Note: the PDK is modified. The flow below ran on ASAP7 with modified .lib files, in which the cells' delays, pin capacitances and power were randomly rescaled. The results are therefore not those of the original ASAP7. The other PDK files (.lef, .gds, wire RC) are unchanged.

`src/rtl/alu_exec_unit_if.sv`:
```
// Request/write-back bundle between the register file read ports and the ALU execute stage.
// The master drives an issue request; the slave returns busy and the write-back strobe.
interface alu_exec_unit_if #(
  parameter int WIDTH = 5,
  parameter int AW    = 2
) ();
  logic             start;
  logic [2:0]       op;
  logic [WIDTH-1:0] a;
  logic [WIDTH-1:0] b;
  logic [AW-1:0]    dst;
  logic             busy;
  logic             wb_en;
  logic [AW-1:0]    wb_addr;
  logic [WIDTH-1:0] wb_data;
  logic             zero;
  logic             carry;
  logic             div_by_zero;

  modport master (
    output start, op, a, b, dst,
    input  busy, wb_en, wb_addr, wb_data, zero, carry, div_by_zero
  );

  modport slave (
    input  start, op, a, b, dst,
    output busy, wb_en, wb_addr, wb_data, zero, carry, div_by_zero
  );
endinterface

```
`src/rtl/alu_exec_unit.sv`:
```
// Execute stage: single-cycle ADD/SUB/AND/OR/XOR/SHL, iterative shift-add MUL and
// restoring DIV, with a one-cycle write-back into the register file.
module alu_exec_unit #(
  parameter int WIDTH = 5,
  parameter int AW    = 2
) (
  input  logic           clk,
  input  logic           rst_n,
  alu_exec_unit_if.slave bus
);
  localparam int CW = $clog2(WIDTH + 1);

  typedef enum logic [1:0] {
    S_IDLE = 2'd0,
    S_ITER = 2'd1,
    S_WB   = 2'd2
  } state_t;

  state_t             state_q, state_d;
  logic [CW-1:0]      cnt_q, cnt_d;
  logic [WIDTH-1:0]   a_q, a_d;
  logic [WIDTH-1:0]   b_q, b_d;
  logic               op_div_q, op_div_d;
  logic [AW-1:0]      dst_q, dst_d;
  logic [2*WIDTH-1:0] acc_q, acc_d;
  logic [WIDTH-1:0]   rem_q, rem_d;
  logic [WIDTH-1:0]   wb_data_q, wb_data_d;
  logic [AW-1:0]      wb_addr_q, wb_addr_d;
  logic               zero_q, zero_d;
  logic               carry_q, carry_d;
  logic               dbz_q, dbz_d;

  logic [WIDTH:0]     sum;
  logic [WIDTH:0]     diff;
  logic [WIDTH+7:0]   shl_full;
  logic [WIDTH-1:0]   alu_res;
  logic               alu_carry;

  logic [2*WIDTH-1:0] mul_next;
  logic [WIDTH:0]     rem_shift;
  logic               rem_ge;
  logic [WIDTH-1:0]   rem_next;
  logic [WIDTH-1:0]   quo_next;

  // Single-cycle ops work straight off the read-port values on the issue edge.
  always_comb begin
    sum       = {1'b0, bus.a} + {1'b0, bus.b};
    diff      = {1'b0, bus.a} - {1'b0, bus.b};
    shl_full  = {8'b0, bus.a} << bus.b[2:0];
    alu_res   = '0;
    alu_carry = 1'b0;
    case (bus.op)
      3'b000: begin
        alu_res   = sum[WIDTH-1:0];
        alu_carry = sum[WIDTH];
      end
      3'b001: begin
        alu_res   = diff[WIDTH-1:0];
        alu_carry = diff[WIDTH];
      end
      3'b010: alu_res = bus.a & bus.b;
      3'b011: alu_res = bus.a | bus.b;
      3'b100: alu_res = bus.a ^ bus.b;
      3'b101: begin
        alu_res   = shl_full[WIDTH-1:0];
        alu_carry = |shl_full[WIDTH+7:WIDTH];
      end
      default: begin
        alu_res   = '0;
        alu_carry = 1'b0;
      end
    endcase
  end

  // One iteration step: MUL consumes b LSB-first, DIV consumes a MSB-first.
  // With b==0 every restoring compare succeeds, so the quotient saturates to all ones.
  always_comb begin
    mul_next  = acc_q + (b_q[0] ? ({{WIDTH{1'b0}}, a_q} << cnt_q) : '0);
    rem_shift = {rem_q, a_q[WIDTH-1]};
    rem_ge    = (rem_shift >= {1'b0, b_q});
    rem_next  = rem_ge ? (rem_shift[WIDTH-1:0] - b_q) : rem_shift[WIDTH-1:0];
    quo_next  = {acc_q[WIDTH-2:0], rem_ge};
  end

  always_comb begin
    state_d   = state_q;
    cnt_d     = cnt_q;
    a_d       = a_q;
    b_d       = b_q;
    op_div_d  = op_div_q;
    dst_d     = dst_q;
    acc_d     = acc_q;
    rem_d     = rem_q;
    wb_data_d = wb_data_q;
    wb_addr_d = wb_addr_q;
    zero_d    = zero_q;
    carry_d   = carry_q;
    dbz_d     = dbz_q;
    case (state_q)
      S_IDLE: begin
        if (bus.start) begin
          a_d      = bus.a;
          b_d      = bus.b;
          op_div_d = bus.op[0];
          dst_d    = bus.dst;
          if (bus.op[2:1] == 2'b11) begin
            state_d = S_ITER;
            cnt_d   = '0;
            acc_d   = '0;
            rem_d   = '0;
          end else begin
            state_d   = S_WB;
            wb_data_d = alu_res;
            wb_addr_d = bus.dst;
            zero_d    = (alu_res == '0);
            carry_d   = alu_carry;
            dbz_d     = 1'b0;
          end
        end
      end
      S_ITER: begin
        cnt_d = cnt_q + CW'(1);
        if (op_div_q) begin
          a_d   = a_q << 1;
          rem_d = rem_next;
          acc_d = {{WIDTH{1'b0}}, quo_next};
        end else begin
          b_d   = b_q >> 1;
          acc_d = mul_next;
        end
        if (cnt_q == CW'(WIDTH - 1)) begin
          state_d   = S_WB;
          wb_addr_d = dst_q;
          if (op_div_q) begin
            wb_data_d = quo_next;
            zero_d    = (quo_next == '0);
            carry_d   = 1'b0;
            dbz_d     = (b_q == '0);
          end else begin
            wb_data_d = mul_next[WIDTH-1:0];
            zero_d    = (mul_next[WIDTH-1:0] == '0);
            carry_d   = |mul_next[2*WIDTH-1:WIDTH];
            dbz_d     = 1'b0;
          end
        end
      end
      S_WB:    state_d = S_IDLE;
      default: state_d = S_IDLE;
    endcase
  end

  always_ff @(posedge clk) begin
    if (!rst_n) begin
      state_q   <= S_IDLE;
      cnt_q     <= '0;
      a_q       <= '0;
      b_q       <= '0;
      op_div_q  <= 1'b0;
      dst_q     <= '0;
      acc_q     <= '0;
      rem_q     <= '0;
      wb_data_q <= '0;
      wb_addr_q <= '0;
      zero_q    <= 1'b0;
      carry_q   <= 1'b0;
      dbz_q     <= 1'b0;
    end else begin
      state_q   <= state_d;
      cnt_q     <= cnt_d;
      a_q       <= a_d;
      b_q       <= b_d;
      op_div_q  <= op_div_d;
      dst_q     <= dst_d;
      acc_q     <= acc_d;
      rem_q     <= rem_d;
      wb_data_q <= wb_data_d;
      wb_addr_q <= wb_addr_d;
      zero_q    <= zero_d;
      carry_q   <= carry_d;
      dbz_q     <= dbz_d;
    end
  end

  assign bus.busy        = (state_q != S_IDLE);
  assign bus.wb_en       = (state_q == S_WB);
  assign bus.wb_addr     = wb_addr_q;
  assign bus.wb_data     = wb_data_q;
  assign bus.zero        = zero_q;
  assign bus.carry       = carry_q;
  assign bus.div_by_zero = dbz_q;
endmodule

```
`src/flat_wrapper.sv`:
```
// flat-port wrapper written by rule: the top's interface ports become plain ports
module alu_exec_unit_flat 
#(
  parameter int WIDTH = 5,
  parameter int AW    = 2
)
  (clk, rst_n, bus_start, bus_op, bus_a, bus_b, bus_dst, bus_busy, bus_wb_en, bus_wb_addr, bus_wb_data, bus_zero, bus_carry, bus_div_by_zero);
  alu_exec_unit_if #(.WIDTH(WIDTH), .AW(AW)) bus_i ();
  input  logic clk;
  input  logic rst_n;
  input wire logic [$bits(bus_i.start)-1:0] bus_start;
  input wire logic [$bits(bus_i.op)-1:0] bus_op;
  input wire logic [$bits(bus_i.a)-1:0] bus_a;
  input wire logic [$bits(bus_i.b)-1:0] bus_b;
  input wire logic [$bits(bus_i.dst)-1:0] bus_dst;
  output wire logic [$bits(bus_i.busy)-1:0] bus_busy;
  output wire logic [$bits(bus_i.wb_en)-1:0] bus_wb_en;
  output wire logic [$bits(bus_i.wb_addr)-1:0] bus_wb_addr;
  output wire logic [$bits(bus_i.wb_data)-1:0] bus_wb_data;
  output wire logic [$bits(bus_i.zero)-1:0] bus_zero;
  output wire logic [$bits(bus_i.carry)-1:0] bus_carry;
  output wire logic [$bits(bus_i.div_by_zero)-1:0] bus_div_by_zero;
  assign bus_i.start = bus_start;
  assign bus_i.op = bus_op;
  assign bus_i.a = bus_a;
  assign bus_i.b = bus_b;
  assign bus_i.dst = bus_dst;
  assign bus_busy = bus_i.busy;
  assign bus_wb_en = bus_i.wb_en;
  assign bus_wb_addr = bus_i.wb_addr;
  assign bus_wb_data = bus_i.wb_data;
  assign bus_zero = bus_i.zero;
  assign bus_carry = bus_i.carry;
  assign bus_div_by_zero = bus_i.div_by_zero;
  alu_exec_unit #(.WIDTH(WIDTH), .AW(AW)) u_core (.clk(clk), .rst_n(rst_n), .bus(bus_i));
endmodule
```
`config.mk`:
```
export PLATFORM = asap7
export DESIGN_NAME = alu_exec_unit_flat
export DESIGN_NICKNAME = d
export VERILOG_FILES = /design/src/rtl/alu_exec_unit_if.sv /design/src/rtl/alu_exec_unit.sv /design/src/flat_wrapper.sv
export SDC_FILE = /design/constraint.sdc
export NUM_CORES = 1
export LEC_CHECK = 0
export ABC_CLOCK_PERIOD_IN_PS = 330
export BC_NLDM_LIB_FILES = /design/modified/asap7sc7p5t_AO_RVT_FF_nldm_211120.lib /design/modified/asap7sc7p5t_INVBUF_RVT_FF_nldm_220122.lib /design/modified/asap7sc7p5t_OA_RVT_FF_nldm_211120.lib /design/modified/asap7sc7p5t_SIMPLE_RVT_FF_nldm_211120.lib /design/modified/asap7sc7p5t_SEQ_RVT_FF_nldm_220123.lib
export BUFFER_PORTS_ARGS = -buffer_cell BUFx2_ASAP7_75t_R
export CORE_ASPECT_RATIO = 1.4
export CORE_UTILIZATION = 45
export CORNER = BC
export CTS_BUF_LIST = BUFx4_ASAP7_75t_R BUFx8_ASAP7_75t_R
export CTS_CLUSTER_DIAMETER = 20
export DETAILED_ROUTE_END_ITERATION = 7
export PLACE_DENSITY_LB_ADDON = 0.1
export SYNTH_ARGS = -nofsm -noshare
export SYNTH_HDL_FRONTEND = slang
export SYNTH_SLANG_ARGS = --single-unit
```
`constraint.sdc`:
```
# times in ps, capacitances in fF
create_clock -name clk -period 330 [get_ports clk]
set_input_delay 0 -clock clk [delete_from_list [all_inputs] [get_ports clk]]
set_output_delay 0 -clock clk [all_outputs]
set_load 2 [all_outputs]
```
`asap7_excerpts/config.mk`:
```
# Excerpt of asap7/config.mk
# A value set with ?= is a default, which the design's own settings replace.
export DONT_USE_CELLS          = *x1p*_ASAP7* *xp*_ASAP7*
export DONT_USE_CELLS          += SDF* ICG*
export IO_PLACER_H             ?= M4
export IO_PLACER_V             ?= M5
export PLACE_DENSITY ?= 0.60
export MIN_ROUTING_LAYER       ?= M2
export MIN_CLK_ROUTING_LAYER   ?= M4
export MAX_ROUTING_LAYER       ?= M7
```
`asap7_excerpts/tech.lef`:
```
# Excerpt of asap7/lef/asap7_tech_1x_201209.lef
LAYER M1
  TYPE ROUTING ;
  DIRECTION VERTICAL ;
  PITCH 0.036 ;
  WIDTH 0.018 ;
END M1
LAYER M2
  TYPE ROUTING ;
  DIRECTION HORIZONTAL ;
  WIDTH 0.018 ;
  PITCH 0.045 0.036 ;
END M2
LAYER M3
  TYPE ROUTING ;
  DIRECTION VERTICAL ;
  PITCH 0.036 ;
  WIDTH 0.018 ;
END M3
LAYER M4
  TYPE ROUTING ;
  DIRECTION HORIZONTAL ;
  PITCH 0.048 ;
  WIDTH 0.024 ;
END M4
LAYER M5
  TYPE ROUTING ;
  DIRECTION VERTICAL ;
  PITCH 0.048 ;
  WIDTH 0.024 ;
END M5
LAYER M6
  TYPE ROUTING ;
  DIRECTION HORIZONTAL ;
  PITCH 0.064 ;
  WIDTH 0.032 ;
END M6
LAYER M7
  TYPE ROUTING ;
  DIRECTION VERTICAL ;
  PITCH 0.064 ;
  WIDTH 0.032 ;
  TYPE ROUTING ;
  DIRECTION VERTICAL ;
END M7
# Excerpt of asap7/lef/asap7sc7p5t_28_R_1x_220121a.lef
SITE asap7sc7p5t
  CLASS CORE ;
  SIZE 0.054 BY 0.270 ;
END asap7sc7p5t
```
`asap7_excerpts/setRC.tcl`:
```
# Excerpt of asap7/setRC.tcl
# kohm/um and fF/um, for estimates until the routed wires are extracted.
set_layer_rc -layer M2 -resistance 4.62311E-02 -capacitance 1.84542E-01
set_layer_rc -layer M3 -resistance 3.63251E-02 -capacitance 1.53955E-01
set_layer_rc -layer M4 -resistance 2.03083E-02 -capacitance 1.89434E-01
set_layer_rc -layer M5 -resistance 1.93005E-02 -capacitance 1.71593E-01
set_layer_rc -layer M6 -resistance 1.18619E-02 -capacitance 1.76146E-01
set_layer_rc -layer M7 -resistance 1.25311E-02 -capacitance 1.47030E-01
set_wire_rc -signal -resistance 3.23151E-02 -capacitance 1.73323E-01
set_wire_rc -clock -resistance 5.13971E-02 -capacitance 1.44549E-01
```
`asap7_excerpts/modified/cells.lib`:
```
/* modified .lib: these are not the original PDK's values */
/* Excerpt of the modified library that the flow read. Cells: for some kinds of gate, the type with
   the most instances after synthesis of run 1. It also covers part of the worst setup path after
   synthesis of run 1. Some of that path's arcs have their delay table, with only the index points
   near the path's slews and loads. Of an arc's conditions, only those that set its delay on the
   path are kept. Further tables are examples, with their first few index points only. All files
   have the units and conditions of the first. Other cells, attributes and tables are omitted. */
/* /design/modified/asap7sc7p5t_AO_RVT_FF_nldm_211120.lib (modified) */
library (asap7sc7p5t_AO_RVT_FF_nldm_211120) {
  delay_model : table_lookup;
  capacitive_load_unit (1,ff);
  leakage_power_unit : "1pW";
  time_unit : "1ps";
  voltage_unit : "1V";
  nom_voltage : 0.77;
  lu_table_template (delay_template_7x7_x1) {
    variable_1 : input_net_transition;
    variable_2 : total_output_net_capacitance;
  }
  power_lut_template (power_template_7x7_x1) {
    variable_1 : input_transition_time;
    variable_2 : total_output_net_capacitance;
  }
  cell (AO21x1_ASAP7_75t_R) {
    area : 0.08748;
    leakage_power () {
      value : 107.44;
    }
    pin (Y) {
      direction : output;
      function : "(A1 * A2) + (B)";
      max_capacitance : 46.08;
      internal_power () {
        related_pin : "B";
        when : "(!A1 * !A2)";
        rise_power (power_template_7x7_x1) {
          index_1 ("5, 10, 20");
          index_2 ("0.72, 1.44");
          values ( \
            "0.113352, 0.118685", \
            "0.10791, 0.112298", \
            "0.104723, 0.1087" \
          );
        }
      }
    }
    pin (A1) {
      direction : input;
      capacitance : 0.564207;
    }
    pin (A2) {
      direction : input;
      capacitance : 0.577097;
    }
    pin (B) {
      direction : input;
      capacitance : 0.577361;
    }
  }
  cell (AOI211x1_ASAP7_75t_R) {
    area : 0.17496;
    pin (Y) {
      direction : output;
      function : "(!A1 * !B * !C) + (!A2 * !B * !C)";
      max_capacitance : 46.08;
      timing () {
        related_pin : "A1";
        timing_sense : negative_unate;
        timing_type : combinational;
        cell_fall (delay_template_7x7_x1) {
          index_1 ("10, 20");
          index_2 ("1.44, 2.88, 5.76");
          values ( \
            "15.5973, 21.6815, 33.5965", \
            "17.607, 23.6694, 35.6727" \
          );
        }
      }
    }
    pin (A1) {
      direction : input;
      capacitance : 0.833351;
    }
    pin (A2) {
      direction : input;
      capacitance : 0.90727;
    }
    pin (B) {
      direction : input;
      capacitance : 0.887316;
    }
    pin (C) {
      direction : input;
      capacitance : 0.964309;
    }
  }
}
/* /design/modified/asap7sc7p5t_INVBUF_RVT_FF_nldm_220122.lib (modified) */
library (asap7sc7p5t_INVBUF_RVT_FF_nldm_211120) {
  lu_table_template (delay_template_7x7_x1) {
    variable_1 : input_net_transition;
    variable_2 : total_output_net_capacitance;
  }
  cell (BUFx2_ASAP7_75t_R) {
    area : 0.0729;
    leakage_power () {
      value : 106.114;
    }
    pin (Y) {
      direction : output;
      function : "A";
      max_capacitance : 92.16;
      timing () {
        related_pin : "A";
        timing_sense : positive_unate;
        timing_type : combinational;
        cell_rise (delay_template_7x7_x1) {
          index_1 ("5, 10");
          index_2 ("1.44, 2.88");
          values ( \
            "14.8863, 17.5691", \
            "16.675, 19.351" \
          );
        }
      }
    }
    pin (A) {
      direction : input;
      capacitance : 0.623205;
    }
  }
  cell (INVx1_ASAP7_75t_R) {
    area : 0.04374;
    leakage_power () {
      value : 28.7023;
    }
    pin (Y) {
      direction : output;
      function : "!A";
      max_capacitance : 46.08;
      timing () {
        related_pin : "A";
        timing_sense : negative_unate;
        timing_type : combinational;
        cell_rise (delay_template_7x7_x1) {
          index_1 ("20, 40");
          index_2 ("2.88, 5.76, 11.52");
          values ( \
            "12.8594, 18.9423, 30.9694", \
            "17.1526, 24.4869, 36.7046" \
          );
        }
      }
    }
    pin (A) {
      direction : input;
      capacitance : 0.656367;
    }
  }
}
/* /design/modified/asap7sc7p5t_OA_RVT_FF_nldm_211120.lib (modified) */
library (asap7sc7p5t_OA_RVT_FF_nldm_211120) {
  lu_table_template (delay_template_7x7_x1) {
    variable_1 : input_net_transition;
    variable_2 : total_output_net_capacitance;
  }
  power_lut_template (power_template_7x7_x1) {
    variable_1 : input_transition_time;
    variable_2 : total_output_net_capacitance;
  }
  cell (OA211x2_ASAP7_75t_R) {
    area : 0.11664;
    leakage_power () {
      value : 117.561;
    }
    pin (Y) {
      direction : output;
      function : "(A1 * B * C) + (A2 * B * C)";
      max_capacitance : 92.16;
      internal_power () {
        related_pin : "C";
        when : "(!A1 * A2 * B)";
        rise_power (power_template_7x7_x1) {
          index_1 ("5, 10, 20");
          index_2 ("1.44, 2.88, 5.76");
          values ( \
            "0.268477, 0.275495, 0.286298", \
            "0.265987, 0.272768, 0.283664", \
            "0.262897, 0.268626, 0.271967" \
          );
        }
      }
    }
    pin (A1) {
      direction : input;
      capacitance : 0.562813;
    }
    pin (A2) {
      direction : input;
      capacitance : 0.593236;
    }
    pin (B) {
      direction : input;
      capacitance : 0.454498;
    }
    pin (C) {
      direction : input;
      capacitance : 0.465151;
    }
  }
  cell (OA221x2_ASAP7_75t_R) {
    area : 0.23328;
    pin (Y) {
      direction : output;
      function : "(A1 * B1 * C) + (A1 * B2 * C) + (A2 * B1 * C) + (A2 * B2 * C)";
      max_capacitance : 92.16;
      timing () {
        related_pin : "A2";
        timing_sense : positive_unate;
        timing_type : combinational;
        when : "(!A1 * B1 * B2 * C)";
        cell_fall (delay_template_7x7_x1) {
          index_1 ("5, 10");
          index_2 ("1.44, 2.88");
          values ( \
            "20.0382, 22.141", \
            "20.9832, 23.0958" \
          );
        }
      }
    }
    pin (A1) {
      direction : input;
      capacitance : 1.00027;
    }
    pin (A2) {
      direction : input;
      capacitance : 1.06601;
    }
    pin (B1) {
      direction : input;
      capacitance : 0.980434;
    }
    pin (B2) {
      direction : input;
      capacitance : 1.04934;
    }
    pin (C) {
      direction : input;
      capacitance : 1.02502;
    }
  }
}
/* /design/modified/asap7sc7p5t_SIMPLE_RVT_FF_nldm_211120.lib (modified) */
library (asap7sc7p5t_SIMPLE_RVT_FF_nldm_250407) {
  lu_table_template (delay_template_7x7) {
    variable_1 : input_net_transition;
    variable_2 : total_output_net_capacitance;
  }
  cell (AND2x2_ASAP7_75t_R) {
    area : 0.08748;
    cell_leakage_power : 125.204;
    leakage_power () {
      value : 125.204;
    }
    pin (Y) {
      direction : output;
      function : "(A * B)";
      max_capacitance : 92.16;
    }
    pin (A) {
      direction : input;
      capacitance : 0.576838;
    }
    pin (B) {
      direction : input;
      capacitance : 0.588551;
    }
  }
  cell (AND5x2_ASAP7_75t_R) {
    area : 0.2916;
    pin (Y) {
      direction : output;
      function : "(A * B * C * D * E)";
      max_capacitance : 368.64;
      timing () {
        related_pin : "D";
        timing_sense : positive_unate;
        timing_type : combinational;
        cell_rise (delay_template_7x7) {
          index_1 ("40, 80, 160");
          index_2 ("5.76, 11.52");
          values ( \
            "40.3178, 49.3584", \
            "43.3982, 52.5904", \
            "47.3967, 56.7304" \
          );
        }
      }
    }
    pin (A) {
      direction : input;
      capacitance : 1.10836;
    }
    pin (B) {
      direction : input;
      capacitance : 1.05937;
    }
    pin (C) {
      direction : input;
      capacitance : 1.0918;
    }
    pin (D) {
      direction : input;
      capacitance : 1.05783;
    }
    pin (E) {
      direction : input;
      capacitance : 1.04588;
    }
  }
  cell (MAJx2_ASAP7_75t_R) {
    area : 0.13122;
    cell_leakage_power : 184.012;
    leakage_power () {
      value : 184.012;
    }
    pin (Y) {
      direction : output;
      function : "(A * B) + (A * C) + (B * C)";
      max_capacitance : 92.16;
      timing () {
        related_pin : "C";
        timing_sense : positive_unate;
        timing_type : combinational;
        when : "(!A * B)";
        cell_fall (delay_template_7x7) {
          index_1 ("5, 10");
          index_2 ("1.44, 2.88, 5.76");
          values ( \
            "15.9725, 18.0595, 21.5004", \
            "17.0828, 19.1679, 22.6135" \
          );
        }
      }
    }
    pin (A) {
      direction : input;
      capacitance : 0.699694;
    }
    pin (B) {
      direction : input;
      capacitance : 1.32574;
    }
    pin (C) {
      direction : input;
      capacitance : 1.14168;
    }
  }
  cell (NAND2x1_ASAP7_75t_R) {
    area : 0.08748;
    cell_leakage_power : 98.5808;
    leakage_power () {
      value : 98.5808;
    }
    pin (Y) {
      direction : output;
      function : "(!A) + (!B)";
      max_capacitance : 46.08;
      timing () {
        related_pin : "A";
        timing_sense : negative_unate;
        timing_type : combinational;
        cell_rise (delay_template_7x7) {
          index_1 ("5, 10, 20");
          index_2 ("0.72, 1.44, 2.88");
          values ( \
            "6.20395, 7.80576, 10.9194", \
            "7.51518, 9.12656, 12.2614", \
            "9.83544, 11.7527, 15.0112" \
          );
        }
      }
    }
    pin (A) {
      direction : input;
      capacitance : 1.19767;
    }
    pin (B) {
      direction : input;
      capacitance : 1.19941;
    }
  }
  cell (NOR2x1_ASAP7_75t_R) {
    area : 0.08748;
    cell_leakage_power : 42.2031;
    leakage_power () {
      value : 42.2031;
    }
    pin (Y) {
      direction : output;
      function : "(!A * !B)";
      max_capacitance : 46.08;
      timing () {
        related_pin : "A";
        timing_sense : negative_unate;
        timing_type : combinational;
        cell_rise (delay_template_7x7) {
          index_1 ("5, 10, 20");
          index_2 ("1.44, 2.88");
          values ( \
            "9.5654, 13.6398", \
            "10.9759, 15.0707", \
            "13.1207, 17.6706" \
          );
        }
      }
    }
    pin (A) {
      direction : input;
      capacitance : 0.838869;
    }
    pin (B) {
      direction : input;
      capacitance : 0.850226;
    }
  }
  cell (OR3x1_ASAP7_75t_R) {
    area : 0.08748;
    cell_leakage_power : 106.298;
    leakage_power () {
      value : 106.298;
    }
    pin (Y) {
      direction : output;
      function : "(A) + (B) + (C)";
      max_capacitance : 46.08;
      timing () {
        related_pin : "A";
        timing_sense : positive_unate;
        timing_type : combinational;
        cell_rise (delay_template_7x7) {
          index_1 ("5, 10");
          index_2 ("0.72, 1.44");
          values ( \
            "7.28944, 8.80825", \
            "8.31631, 9.83704" \
          );
        }
      }
    }
    pin (A) {
      direction : input;
      capacitance : 0.490271;
    }
    pin (B) {
      direction : input;
      capacitance : 0.45989;
    }
    pin (C) {
      direction : input;
      capacitance : 0.484701;
    }
  }
  cell (XNOR2x1_ASAP7_75t_R) {
    area : 0.17496;
    pin (Y) {
      direction : output;
      function : "(A * B) + (!A * !B)";
      max_capacitance : 46.08;
      timing () {
        related_pin : "A";
        timing_sense : positive_unate;
        timing_type : combinational;
        when : "B";
        cell_fall (delay_template_7x7) {
          index_1 ("20, 40");
          index_2 ("0.72, 1.44");
          values ( \
            "18.9273, 20.7548", \
            "23.2257, 25.0984" \
          );
        }
      }
    }
    pin (A) {
      direction : input;
      capacitance : 1.68122;
    }
    pin (B) {
      direction : input;
      capacitance : 1.69924;
    }
  }
  cell (XNOR2x2_ASAP7_75t_R) {
    area : 0.16038;
    cell_leakage_power : 135.841;
    leakage_power () {
      value : 135.841;
    }
    pin (Y) {
      direction : output;
      function : "(A * B) + (!A * !B)";
      max_capacitance : 92.16;
    }
    pin (A) {
      direction : input;
      capacitance : 1.08224;
    }
    pin (B) {
      direction : input;
      capacitance : 1.01434;
    }
  }
}
/* /design/modified/asap7sc7p5t_SEQ_RVT_FF_nldm_220123.lib (modified) */
library (asap7sc7p5t_SEQ_RVT_FF_nldm_220123) {
  lu_table_template (delay_template_7x7) {
    variable_1 : input_net_transition;
    variable_2 : total_output_net_capacitance;
  }
  power_lut_template (passive_power_template_7x1) {
    variable_1 : input_transition_time;
  }
  cell (DFFHQNx1_ASAP7_75t_R) {
    area : 0.2916;
    leakage_power () {
      value : 137.135;
    }
    pin (QN) {
      direction : output;
      function : "IQN";
      max_capacitance : 46.08;
      timing () {
        related_pin : "CLK";
        timing_sense : non_unate;
        timing_type : rising_edge;
        cell_fall (delay_template_7x7) {
          index_1 ("5, 10");
          index_2 ("1.44, 2.88, 5.76");
          values ( \
            "39.01, 45.3064, 54.9638", \
            "40.6756, 46.9736, 56.6299" \
          );
        }
      }
    }
    pin (CLK) {
      direction : input;
      capacitance : 0.412388;
      internal_power () {
        when : "(!D * !QN)";
        fall_power (passive_power_template_7x1) {
          index_1 ("5, 10");
          values ( \
            "0.992716, 0.984703" \
          );
        }
      }
    }
    pin (D) {
      direction : input;
      capacitance : 0.490866;
    }
    ff (IQN,IQNN) {
      clocked_on : "CLK";
      next_state : "!D";
    }
  }
}
```
Results with the modified .lib:
; ---- Word level (Yosys, flattened, before mapping)
; Cells that the tools add are included.
[word_totals]
rom_bits = 0
memories = 0
regBits = 43
ramBits = 0
wordCells = 105
out_inout_bits = 12
latchBits = 0
[op_classes]
n_mul = 0
n_reduce_logical = 17
div = 0
n_lt_le_gt_ge = 1
addsub = 5
n_bitwise = 3
n_mux = 49
shifts = 2
n_eq_ne = 15
[op_table]
columns = cell, n
row1 = two-way mux 5 bit, 12
row2 = two-way mux 10 bit, 4
row3 = case mux 5 bit (2 select lines), 4
row4 = case mux 5 bit (6 select lines), 1
row5 = logical NOT 5 bit, 4
row6 = case mux 10 bit (2 select lines), 1
row7 = << shifter 5 x 3 -> 13 bit, 1
row8 = two-way mux 1 bit, 12
row9 = two-way mux 2 bit, 6
row10 = adder 10 bit, 1
row11 = << shifter 5 x 3 -> 10 bit, 1
row12 = "equality test 3 bit, second input constant", 3
row13 = AND reduction 3 bit, 3
row14 = case mux 2 bit (2 select lines), 2
row15 = AND reduction 4 bit, 2
row16 = OR reduction 8 bit, 1
row17 = adder 5 x 5 -> 6 bit, 1
row18 = "equality test 3 x 2 -> 1 bit, second input constant", 2
row19 = greater-or-equal comparator 6 x 5 -> 1 bit, 1
row20 = two-way mux 3 bit, 2
row21 = "inequality test 2 x 1 -> 1 bit, second input constant", 3
row22 = "inequality test 2 bit, second input constant", 3
row23 = case mux 1 bit (2 select lines), 3
row24 = case mux 3 bit (2 select lines), 1
row25 = other kinds (15), 18

; ---- Depth between registers and ports, before layout
; Gate-level depths: netlist of run 1.
[logic_depth]
word_depth = 7
ltp_mapped = 16
ltp_nobuf = 16

; ---- Least setup slack after synthesis of run 1
; Ideal clock, no wire load.
[synth_path]
path_kind = reg2reg
startpoint = reg u_core.b_q[0]
endpoint = reg u_core.acc_q[8]
setup_slack_ps = 39.7
period_less_slack_ps = 290.3
path_stages_with_launch = 14
required_time_ps = 323.5
arrival_ps = 283.7
cell_sequence = DFFHQNx1 -> INVx1 -> AND5x2 -> INVx1 -> FAx1 -> INVx1 -> AO21x1 -> MAJx2 -> OA221x2 -> NOR2x1 -> AOI211x1 -> XNOR2x1 -> AO32x1 -> AND2x2
[synth_between]
elab_chain_cells = 4
[synth_lines]
columns = item, line_no
row1 = from (decl), alu_exec_unit.sv:22  ; logic [WIDTH-1:0] b_q, b_d;
row2 = from (signal assigned), alu_exec_unit.sv:157  ; b_q <= '0;
row3 = from (signal assigned), alu_exec_unit.sv:171  ; b_q <= b_d;
row4 = two-way mux 10 bit, alu_exec_unit.sv:78  ; mul_next = acc_q + (b_q[0] ? ({{WIDTH{1'b0}}, a_q} << cnt_q) : '0);
row5 = adder 10 bit, alu_exec_unit.sv:78
row6 = two-way mux 10 bit, alu_exec_unit.sv:123  ; if (op_div_q) begin
row7 = case mux 10 bit (2 select lines), alu_exec_unit.sv:99  ; case (state_q)
row8 = to (signal assigned), alu_exec_unit.sv:160  ; acc_q <= '0;
row9 = to (signal assigned), alu_exec_unit.sv:174  ; acc_q <= acc_d;
row10 = to (decl), alu_exec_unit.sv:25  ; logic [2*WIDTH-1:0] acc_q, acc_d;
; Every way passes these cells.
; A chain may end at the register's enable or synchronous reset.

; ---- Final worst setup path of run 1
[layout_path]
startpoint = reg u_core.cnt_q[0]
endpoint = reg u_core.acc_q[8]
[layout_between]
elab_chain_cells = 5
[layout_lines]
columns = item, line_no
row1 = from (decl), alu_exec_unit.sv:20  ; logic [CW-1:0] cnt_q, cnt_d;
row2 = from (signal assigned), alu_exec_unit.sv:169  ; cnt_q <= cnt_d;
row3 = << shifter 5 x 3 -> 10 bit, alu_exec_unit.sv:78
row4 = two-way mux 10 bit, alu_exec_unit.sv:78
row5 = adder 10 bit, alu_exec_unit.sv:78
row6 = two-way mux 10 bit, alu_exec_unit.sv:123
row7 = case mux 10 bit (2 select lines), alu_exec_unit.sv:99
; Every way passes these cells.

; ---- The excerpt's cells in the synthesized netlist of run 1
[synth_cell_usage]
columns = lib_cell, n, total_area_um2
row1 = INVx1, 68, 2.974
row2 = DFFHQNx1, 43, 12.539
row3 = AO21x1, 38, 3.324
row4 = OA211x2, 37, 4.316
row5 = NAND2x1, 37, 3.237
row6 = AND2x2, 30, 2.624
row7 = NOR2x1, 25, 2.187
row8 = BUFx2, 23, 1.677
row9 = XNOR2x2, 19, 3.047
row10 = OR3x1, 16, 1.400
row11 = MAJx2, 13, 1.706
row12 = AOI211x1, 8, 1.400
row13 = XNOR2x1, 2, 0.350
row14 = AND5x2, 1, 0.292
row15 = OA221x2, 1, 0.233
row16 = types not in the excerpt (29), 136, 17.161
row17 = all cells, 497, 58.466

; ---- Cell delays on the worst setup path before layout of run 1
; Ideal clock, no wire load.
[synth_launch]
path_kind = reg2reg
launch_clock_arrival_ps = 0.0
[synth_arcs]
columns = lib_cell, pins, edge_in_out, in_slew_ps, load_cap_fF, cell_delay_ps
row1 = DFFHQNx1, CLK->QN, rise->fall, 0.0, 3.44, 45.5
row2 = INVx1, A->Y, fall->rise, 29.8, 8.18, 26.8
row3 = AND5x2, D->Y, rise->rise, 42.1, 2.22, 34.9
row4 = INVx1, A->Y, rise->fall, 14.7, 1.75, 7.8
row5 = FAx1, CI->CON, fall->rise, 9.7, 1.67, 16.4
row6 = INVx1, A->Y, rise->fall, 30.3, 1.05, 7.9
row7 = AO21x1, B->Y, fall->fall, 9.7, 1.14, 17.8
row8 = MAJx2, C->Y, fall->fall, 9.4, 1.72, 17.4
row9 = OA221x2, A2->Y, fall->fall, 8.4, 1.94, 21.4
row10 = NOR2x1, A->Y, fall->rise, 8.5, 1.90, 11.9
row11 = AOI211x1, A1->Y, rise->fall, 16.9, 1.68, 18.0
row12 = XNOR2x1, A->Y, fall->fall, 26.3, 0.93, 20.8
row13 = AO32x1, A3->Y, fall->fall, 12.0, 0.59, 23.7
row14 = AND2x2, B->Y, fall->fall, 8.4, 0.49, 13.4
[synth_capture]
arrival_ps = 283.7
required_time_ps = 323.5
setup_slack_ps = 39.7

Results with the modified .lib:
==> flow_summary.yaml, run 1 <==
sta:
  setup_viol: 0
  setup_tns_ps: 0
  fmax_mhz: 3290
  finalHoldViolCount: 0
  fin_crit_ps: 304
  rsz0062_at_grt: "false"
  worstMarginPinSlew_ps: 112
  report.final.slew_viol_count: 0
  fin_crit_sh_pct: 92.2
  slew_headroom_pct: 65.1
  skew_ps: 2.44
logic_synthesis:
  ys_warn_count: 1
  seq_area_frac_synth_pct: 21.4
  syn-num-nets: 524
  synth.avg_cell_area_um2: 0.118
  synthCells: 497
  synth-seq-cells: 43
  netlist_area_um2: 58.5
  synth.distinct_cells: 44
floorplan:
  start_util_pct: 46.2
  io-pin-count: 30
  die_area_um2: 180
  die_h_um: 15.5
  core_um2: 126
  die_width_um: 11.6
  rows: 49
routing:
  first_pass_iters: 4
  routed_via_density: 7.27
  wl_m3_um: 818
  wire_per_inst_um: 2.21
  wl_m2_um: 477
  vias: 4593
  wl_um: 1400
  wl_m4_um: 69
  antenna_left: 0
  drt_iter0_drc: 125
  drc: 0
cts:
  cts.sink_count: 43
  clockBufferDepth: 2
  cts_resized: 0
  cts-root-buf: "BUFx4"
  path_clk_slew_ps: 19
  cts_setup_buffers: 0
  clk_latency_ps: 49
  cts_tree: "built"
  h-tree-depth: 2
  numCtsBuffers: 5
layout:
  final_cell_area_um2: 64.1
  layout-drive-gt1-share_pct: 40.6
  area_delta_synth_final_pct: 9.63
  final_common_cell: "INVx1"
  insertedDiodeCount: 0
  mostFrequentLayoutCells: "INVx1, BUFx2, DFFHQNx1"
  fin_cells: 632
  final_nets: 561
  fillers: 706
flow_run:
  max_cap_viol_count: 0
global_route:
  globalRouteTotalUtil_pct: 9.53
  grt_max_degree: 35
  grt_pass1_vias: 4269
  grt_pass1_wl_um: 2200
  grt-ovfl-total: 0
critical_path:
  crit_arrival_ps: 354
  critical_path.max_fanout: 13
  timing.rr.start: "u_core.cnt_q[0]"
  crit_required_ps: 379
  path_class: "flop to flop"
  reg2reg_to: "u_core.acc_q[8]"
  reg2reg_slack_ps: 26
  reg2reg_depth: 14
  crit_path_end_kind: "flop"
  startpoint_type: "flop"
placed_design:
  dp_hpwl_um: 1090
  placed_area_um2: 62.0
  port-buffer-count: 29
  dp_cells: 605
  place.gp.congestion: 0.563
power_and_ir_drop:
  vdd_ir_drop_max_v: 0.00249
  power_density_mw_per_mm2: 10400
  p_leak_nw: 48.5
min_path:
  hp-start: "bus_start"
  holdPathEnd: "u_core.state_q[1]"
  hold_class: "input pin to flop"
  min_path_cells: 5
run_status:
  status: "finished, final reports clean"
cell families (layout without fill, tap and decap cells):
group,count (synthesis),count (layout),synth area share (%)
compound gates,158,158,32.5
xor+xnor,25,25,6.91
fa+ha+maj,22,22,6.06
buf+inv,94,131,8.55
flops,43,43,21.4
simple gates,155,155,24.5
area by class of cell:
type	instances	area [µm²]	share of cell area, %
Multi-Input combinational cell	360	40.9	63.9
Sequential cell	43	12.5	19.6
Timing Repair Buffer	56	4.18	6.53
Inverter	68	2.97	4.64
Tap cell	98	2.86	4.46
Clock buffer	5	0.510	0.796
Clock inverter	2	0.102	0.159
per-layer routing:
layer | vias up | global-route usage (%) | part of all wire [%]
M1 | 1788 | - | -
M2 | 2578 | 18.8 | 34
M3 | 203 | 22.9 | 59
M4 | 24 | 1.51 | 4.9
M5 | 0 | 2.17 | 2.1
M6 | 0 | 0 | 0
M7 | - | 0 | 0
what timing repair did:
| action | 4_1_cts | 5_1_grt |
|---|---|---|
| hold endpoints to repair | 16 | 0 |
| setup endpoints to repair | 0 | 0 |
| hold buffers | 20 | 0 |
through the flow:
stage	utilization, %	power [mW]	hold WS [ps]	setup slack, ps
after floorplan	-	0.515	5.04	39.7
after global placement	49.0	0.549	20.2	28.9
after detailed placement	49.0	0.550	20.4	23.6
after CTS	50.7	0.665	0.709	27.5
after global routing	50.7	0.681	1.94	13.7
final	50.7	0.664	1.96	25.7
cell usage after synthesis:
cell type / instances / area, µm²
DFFHQNx1: 43 / 12.5
AOI211x1: 8 / 1.40
INVx1: 68 / 2.97
AO22x1: 5 / 0.656
AOI22x1: 5 / 0.729
AO22x2: 1 / 0.146
AOI21x1: 7 / 0.816
AO222x2: 1 / 0.175
BUFx4f: 1 / 0.117
AO32x2: 1 / 0.131
AND2x4: 2 / 0.292
OR4x1: 4 / 0.408
OAI22x1: 3 / 0.437
OA21x2: 25 / 2.55
OR2x2: 10 / 0.875
MAJx2: 13 / 1.71
NAND2x1: 37 / 3.24
AO21x1: 38 / 3.32
AO221x1: 4 / 0.583
XNOR2x1: 2 / 0.350
NOR2x1: 25 / 2.19
XOR2x2: 4 / 0.642
OA211x2: 37 / 4.32
AOI221x1: 1 / 0.204
BUFx2: 23 / 1.68
OA22x2: 1 / 0.146
AO211x2: 4 / 0.933
AO32x1: 7 / 0.816
AND2x2: 30 / 2.62
OR3x1: 16 / 1.40
OA31x2: 2 / 0.437
AND3x1: 21 / 1.84
FAx1: 9 / 1.84
OA221x2: 1 / 0.233
BUFx6f: 1 / 0.146
NOR3x1: 3 / 0.481
AND4x1: 4 / 0.408
AND5x1: 1 / 0.117
BUFx3: 1 / 0.0875
OA222x2: 3 / 0.525
NAND3x1: 1 / 0.160
OAI21x1: 4 / 0.467
XNOR2x2: 19 / 3.05
AND5x2: 1 / 0.292
worst max-delay path, cell delays in order (launching register included):
cell and delay [ps]:
DFFHQNx1 51, BUFx3 32, NAND2x1 11, OA211x2 21
NAND2x1 9, FAx1 19, INVx1 9, AO21x1 19
MAJx2 18, OA221x2 22, NOR2x1 13, AOI211x1 19
XNOR2x1 22, AO32x1 24, AND2x2 14
state kept, by name, summed over array words and instances, names as in the netlist, 2 cells and up:
register / count
u_core.a_q: 5
u_core.bus.wb_data: 5
u_core.bus.wb_addr: 2
u_core.dst_q: 2
u_core.rem_q: 5
u_core.acc_q: 10
u_core.state_q: 2
u_core.b_q: 5
u_core.cnt_q: 3
power by group:
| group | total [mW] | leakage [nW] | internal [mW] | switching [mW] |
|---|---|---|---|---|
| clock network | 0.115 | 0.507 | 0.0575 | 0.0574 |
| logic | 0.241 | 41.7 | 0.133 | 0.108 |
| registers | 0.308 | 6.37 | 0.291 | 0.0167 |
| total | 0.664 | 48.5 | 0.482 | 0.182 |
worst max path at each step:
stage,startpoint,to,cells past startpoint
detailed placement,u_core.cnt_q[0],u_core.acc_q[8],14
global placement,u_core.cnt_q[0],u_core.acc_q[8],14
floorplan,u_core.b_q[0],u_core.acc_q[8],13
global route,u_core.cnt_q[0],u_core.acc_q[8],14
finish,u_core.cnt_q[0],u_core.acc_q[8],14
CTS,u_core.cnt_q[0],u_core.acc_q[8],14
Power figures use the tool's default switching activity.
==> run 2: changes to the inputs <==
--- a/config.mk
+++ b/config.mk
@@ -14,7 +14,7 @@
 export CTS_BUF_LIST = BUFx4_ASAP7_75t_R BUFx8_ASAP7_75t_R
 export CTS_CLUSTER_DIAMETER = 20
 export DETAILED_ROUTE_END_ITERATION = 7
-export PLACE_DENSITY_LB_ADDON = 0.1
+export PLACE_DENSITY = 0.63
 export SYNTH_ARGS = -nofsm -noshare
 export SYNTH_HDL_FRONTEND = slang
 export SYNTH_SLANG_ARGS = --single-unit
Results with the modified .lib:
==> run 2 against run 1 <==
Utilization is 0.32 points higher. Clock skew up 0.70 ps. Clock power up 13%. Total power grew 2.3%. Maximum frequency down 1.9%. Hold slack worse by 0.49 ps. Register-to-register slack got worse by 6 ps. Worst setup slack worse by 6.0 ps. Global-route usage down 0.41 points. Sequential power is essentially flat. Clock-buffer cell count unchanged. Final cell count grew 0.79%. Highest routed layer unchanged.
==> flow_summary.yaml, run 2 (synthesis results as in run 1) <==
cts:
  cts_tree: "built"
  cts.sink_count: 43
  h-tree-depth: 2
  numCtsBuffers: 5
  cts_resized: 0
  clockBufferDepth: 2
  cts-root-buf: "BUFx4"
  path_clk_slew_ps: 22
  clk_latency_ps: 51
global_route:
  globalRouteTotalUtil_pct: 9.11
  grt-ovfl-total: 0
  grt_pass1_wl_um: 2130
  grt_max_degree: 35
  grt_pass1_vias: 4406
layout:
  mostFrequentLayoutCells: "INVx1, BUFx2, DFFHQNx1"
  top_register: "u_core.acc_q"
  utilization_pct: 51.0
  final_cell_area_um2: 64.5
  area_delta_synth_final_pct: 10.3
  final_nets: 565
  regArea_um2: 12.5
  multiInputGateArea_um2: 40.9
  fin_cells: 637
  fillers: 702
  final_common_cell: "INVx1"
  insertedDiodeCount: 0
  largest_register_ffs: 10
  layout-drive-gt1-share_pct: 41.4
flow_run:
  max_cap_viol_count: 0
critical_path:
  path_class: "flop to flop"
  startpoint_type: "flop"
  crit_required_ps: 381
  reg2reg_depth: 13
  crit_arrival_ps: 361
  reg2reg_slack_ps: 20
  critical_path.max_fanout: 10
  crit_path_end_kind: "flop"
sta:
  whs_ps: 1.47
  report.final.slew_viol_count: 0
  fmax_mhz: 3220
  finalWorstSetupSlack_ps: 19.7
  worstMarginPinSlew_ps: 114
  rsz0062_at_grt: "false"
  setup_tns_ps: 0
  finalHoldViolCount: 0
  setup_viol: 0
  fin_crit_ps: 310
  fin_crit_sh_pct: 94.0
  skew_ps: 3.14
  slew_headroom_pct: 64.3
placed_design:
  port-buffer-count: 29
  placed_area_um2: 62.0
  preCtsSetupSlack_ps: 19.3
  dp_hpwl_um: 1040
  dp_cells: 605
  place.gp.congestion: 0.557
routing:
  wire_per_inst_um: 2.10
  wl_m3_um: 779
  routed_via_density: 7.11
  antenna_left: 0
  wl_m4_um: 65
  wl_um: 1340
  drc: 0
  first_pass_iters: 4
  drt_iter0_drc: 113
  wl_m2_um: 456
  vias: 4531
min_path:
  hold_class: "input pin to flop"
  min_path_cells: 5
floorplan:
  rows: 49
  die_h_um: 15.5
  io-pin-count: 30
  start_util_pct: 46.2
  die_area_um2: 180
  core_um2: 126
  die_width_um: 11.6
power_and_ir_drop:
  power_density_mw_per_mm2: 10500
  p_leak_nw: 48.9
  totalPowerFinal_mw: 0.679
  vdd_ir_drop_max_v: 0.00336
run_status:
  status: "finished, final reports clean"
[run 2: cell types whose count changed in the layout (fill, tap and decap cells not counted)]
cell,before,now
BUFx2,49,53
INVx1,69,68
INVx3,0,1
INVx4,0,1
[run 2: final timing paths]
| check | startpoint | to |
|---|---|---|
| worst max-delay path | u_core.cnt_q[0] | u_core.acc_q[8] |
| worst min-delay path | bus_start | u_core.state_q[1] |
| worst max register to register | u_core.cnt_q[0] | u_core.acc_q[8] |
| worst min register to register | u_core.bus.wb_addr[0] | u_core.bus.wb_addr[0] |
[run 2: report_power, final]
| group | switching [mW] | internal, mW |
|---|---|---|
| Clock | 0.0683 | 0.0621 |
| Sequential | 0.0176 | 0.291 |
| Combinational | 0.106 | 0.134 |
| Total | 0.192 | 0.487 |
[run 2: final cells by class]
class | count | share of cell area [%]
multi-input cells | 360 | 63.4
clock buffers | 5 | 0.791
clock inverters | 3 | 0.339
inverters | 68 | 4.61
repair buffers | 60 | 6.94
well taps | 98 | 4.43
flip-flops and latches | 43 | 19.4
[run 2: worst max-delay path: stages (launching register included)]
cell and delay (ps):
DFFHQNx1 73, BUFx3 28, OA211x2 21, NAND2x1 9, FAx1 19, INVx1 9
AO21x1 18, MAJx2 18, OA221x2 22, NOR2x1 13, AOI211x1 19, XNOR2x1 21
AO32x1 24, AND2x2 14
[run 2: repair_timing]
action,CTS,global route
hold endpoints to repair,19,0
setup buffers,0,0
hold buffers,24,0
[run 2: metal layers]
layer	GRT usage, %	vias up	part of all wire [%]
M1	-	1797	-
M2	17.5	2528	34
M3	22.1	182	58
M4	1.47	24	4.9
M5	2.26	0	2.5
M6	0	0	0
M7	0	-	0
==> run 3: changes to the inputs <==
--- a/config.mk
+++ b/config.mk
@@ -5,7 +5,7 @@
 export SDC_FILE = /design/constraint.sdc
 export NUM_CORES = 1
 export LEC_CHECK = 0
-export ABC_CLOCK_PERIOD_IN_PS = 330
+export ABC_CLOCK_PERIOD_IN_PS = 400
 export BC_NLDM_LIB_FILES = /design/modified/asap7sc7p5t_AO_RVT_FF_nldm_211120.lib /design/modified/asap7sc7p5t_INVBUF_RVT_FF_nldm_220122.lib /design/modified/asap7sc7p5t_OA_RVT_FF_nldm_211120.lib /design/modified/asap7sc7p5t_SIMPLE_RVT_FF_nldm_211120.lib /design/modified/asap7sc7p5t_SEQ_RVT_FF_nldm_220123.lib
 export BUFFER_PORTS_ARGS = -buffer_cell BUFx2_ASAP7_75t_R
 export CORE_ASPECT_RATIO = 1.4
@@ -14,6 +14,7 @@
 export CTS_BUF_LIST = BUFx4_ASAP7_75t_R BUFx8_ASAP7_75t_R
 export CTS_CLUSTER_DIAMETER = 20
 export DETAILED_ROUTE_END_ITERATION = 7
+export MAX_ROUTING_LAYER = M5
 export PLACE_DENSITY = 0.63
 export SYNTH_ARGS = -nofsm -noshare
 export SYNTH_HDL_FRONTEND = slang
==> constraint.sdc (replaced) <==
# times in ps, capacitances in fF
create_clock -name clk -period 400 [get_ports clk]
set_input_delay 0 -clock clk [delete_from_list [all_inputs] [get_ports clk]]
set_output_delay 0 -clock clk [all_outputs]
set_load 2 [all_outputs]
Results with the modified .lib:
==> run 3 against run 2 <==
Clock-buffer cell count up 1. Die area is the same. Clock skew down 0.58 ps. Final cell count decreased by 1.3%. Utilization down 0.53 points. Worst setup slack better by 58 ps. Register-to-register slack better by 58 ps. Largest cell class unchanged. Highest routed layer unchanged.
==> flow_summary.yaml, run 3 (synthesis results as in run 1) <==
routing:
  routed_via_density: 7.16
  wire_per_inst_um: 2.13
  antenna_left: 0
  drt_iter0_drc: 119
  first_pass_iters: 3
  vias: 4503
  drc: 0
  wl_um: 1340
floorplan:
  die_h_um: 15.5
  core_um2: 126
  io-pin-count: 30
  die_area_um2: 180
  die_width_um: 11.6
  start_util_pct: 46.2
  rows: 49
critical_path:
  crit_path_end_kind: "flop"
  crit_required_ps: 450
  path_class: "flop to flop"
  startpoint_type: "flop"
  critical_path.max_fanout: 16
  crit_arrival_ps: 373
sta:
  report.final.slew_viol_count: 0
  setup_tns_ps: 0
  slew_headroom_pct: 65.3
  whs_ps: 2.56
  setup_viol: 0
  fin_crit_ps: 323
  fin_crit_sh_pct: 80.7
  rsz0062_at_grt: "false"
  worstMarginPinSlew_ps: 111
  skew_ps: 2.55
  finalHoldViolCount: 0
  fmax_mhz: 3100
cts:
  h-tree-depth: 2
  numCtsBuffers: 5
  path_clk_slew_ps: 21
  clockBufferDepth: 2
  cts_setup_buffers: 0
  cts_resized: 0
  cts_hold_buf: 23
  cts_tree: "built"
  cts.sink_count: 43
  clk_latency_ps: 50
  cts-root-buf: "BUFx4"
layout:
  layout-drive-gt1-share_pct: 40.3
  largest_register_ffs: 10
  mostFrequentLayoutCells: "INVx1, BUFx2, DFFHQNx1"
  final_common_cell: "INVx1"
  top_register: "u_core.acc_q"
  insertedDiodeCount: 0
  area_delta_synth_final_pct: 9.18
  fillers: 721
  final_nets: 557
global_route:
  grt_pass1_vias: 4232
  grt_pass1_wl_um: 2100
  grt_max_degree: 35
  grt-ovfl-total: 0
  globalRouteTotalUtil_pct: 11.8
run_status:
  status: "finished, final reports clean"
power_and_ir_drop:
  power_density_mw_per_mm2: 8770
  vdd_ir_drop_max_v: 0.00221
  p_leak_nw: 47.8
placed_design:
  place.gp.congestion: 0.618
  port-buffer-count: 29
  dp_hpwl_um: 1040
flow_run:
  max_cap_viol_count: 0
min_path:
  hold_class: "input pin to flop"
## run 3: path summary, 6_finish.rpt
path / start / end / slack [ps] / depth (start not counted)
hold reg to reg: u_core.bus.wb_addr[1] / u_core.bus.wb_addr[1] / 44 / 1
setup / recovery: u_core.cnt_q[0] / u_core.acc_q[8] / 77 / 13
setup reg to reg: u_core.cnt_q[0] / u_core.acc_q[8] / 77 / 13
hold / removal: bus_start / u_core.state_q[1] / 3 / 5
## run 3: per-stage QoR
step	worst slack (ps)	utilization, %	area, µm²	total power [mW]	std cells
after floorplan	110	-	58.5	0.425	497
after global placement	80.4	48.6	61.4	0.450	598
after detailed placement	75.8	48.6	61.4	0.451	598
after CTS	79.4	50.5	63.8	0.561	629
after global routing	68.0	50.5	63.8	0.574	629
final	77.2	50.5	63.8	0.560	629
## run 3: where the power goes
group	total (mW)	switching (mW)	internal, mW
sequential	0.255	0.0148	0.240
clock	0.109	0.0519	0.0574
combinational	0.196	0.0872	0.109
total	0.560	0.154	0.406
## run 3: final cells by class
cell class                 count  area, µm²  share of cell area (%)
multi-input combinational    360       40.9                    64.1
sequential                    43       12.5                    19.6
timing repair buffer          52       3.79                    5.94
inverter                      68       2.97                    4.66
tap                           98       2.86                    4.48
clock buffer                   6      0.612                   0.959
clock inverter                 2      0.131                   0.206
## run 3: routing by layer
metal	GRT usage, %	routed length (µm)
M7	-	0
M6	-	0
M5	2.58	35
M4	1.60	57
M3	22.1	787
M2	17.0	456
## run 3: worst max-delay path, cell delays in order (launching register included)
cell and delay [ps]:
DFFHQNx1 84, AND2x4 22, AND5x2 31, INVx1 8, FAx1 18, INVx1 9
AO21x1 19, MAJx2 18, OA221x2 22, NOR2x1 13, AOI211x1 19, XNOR2x1 21
AO32x1 24, AND2x2 14
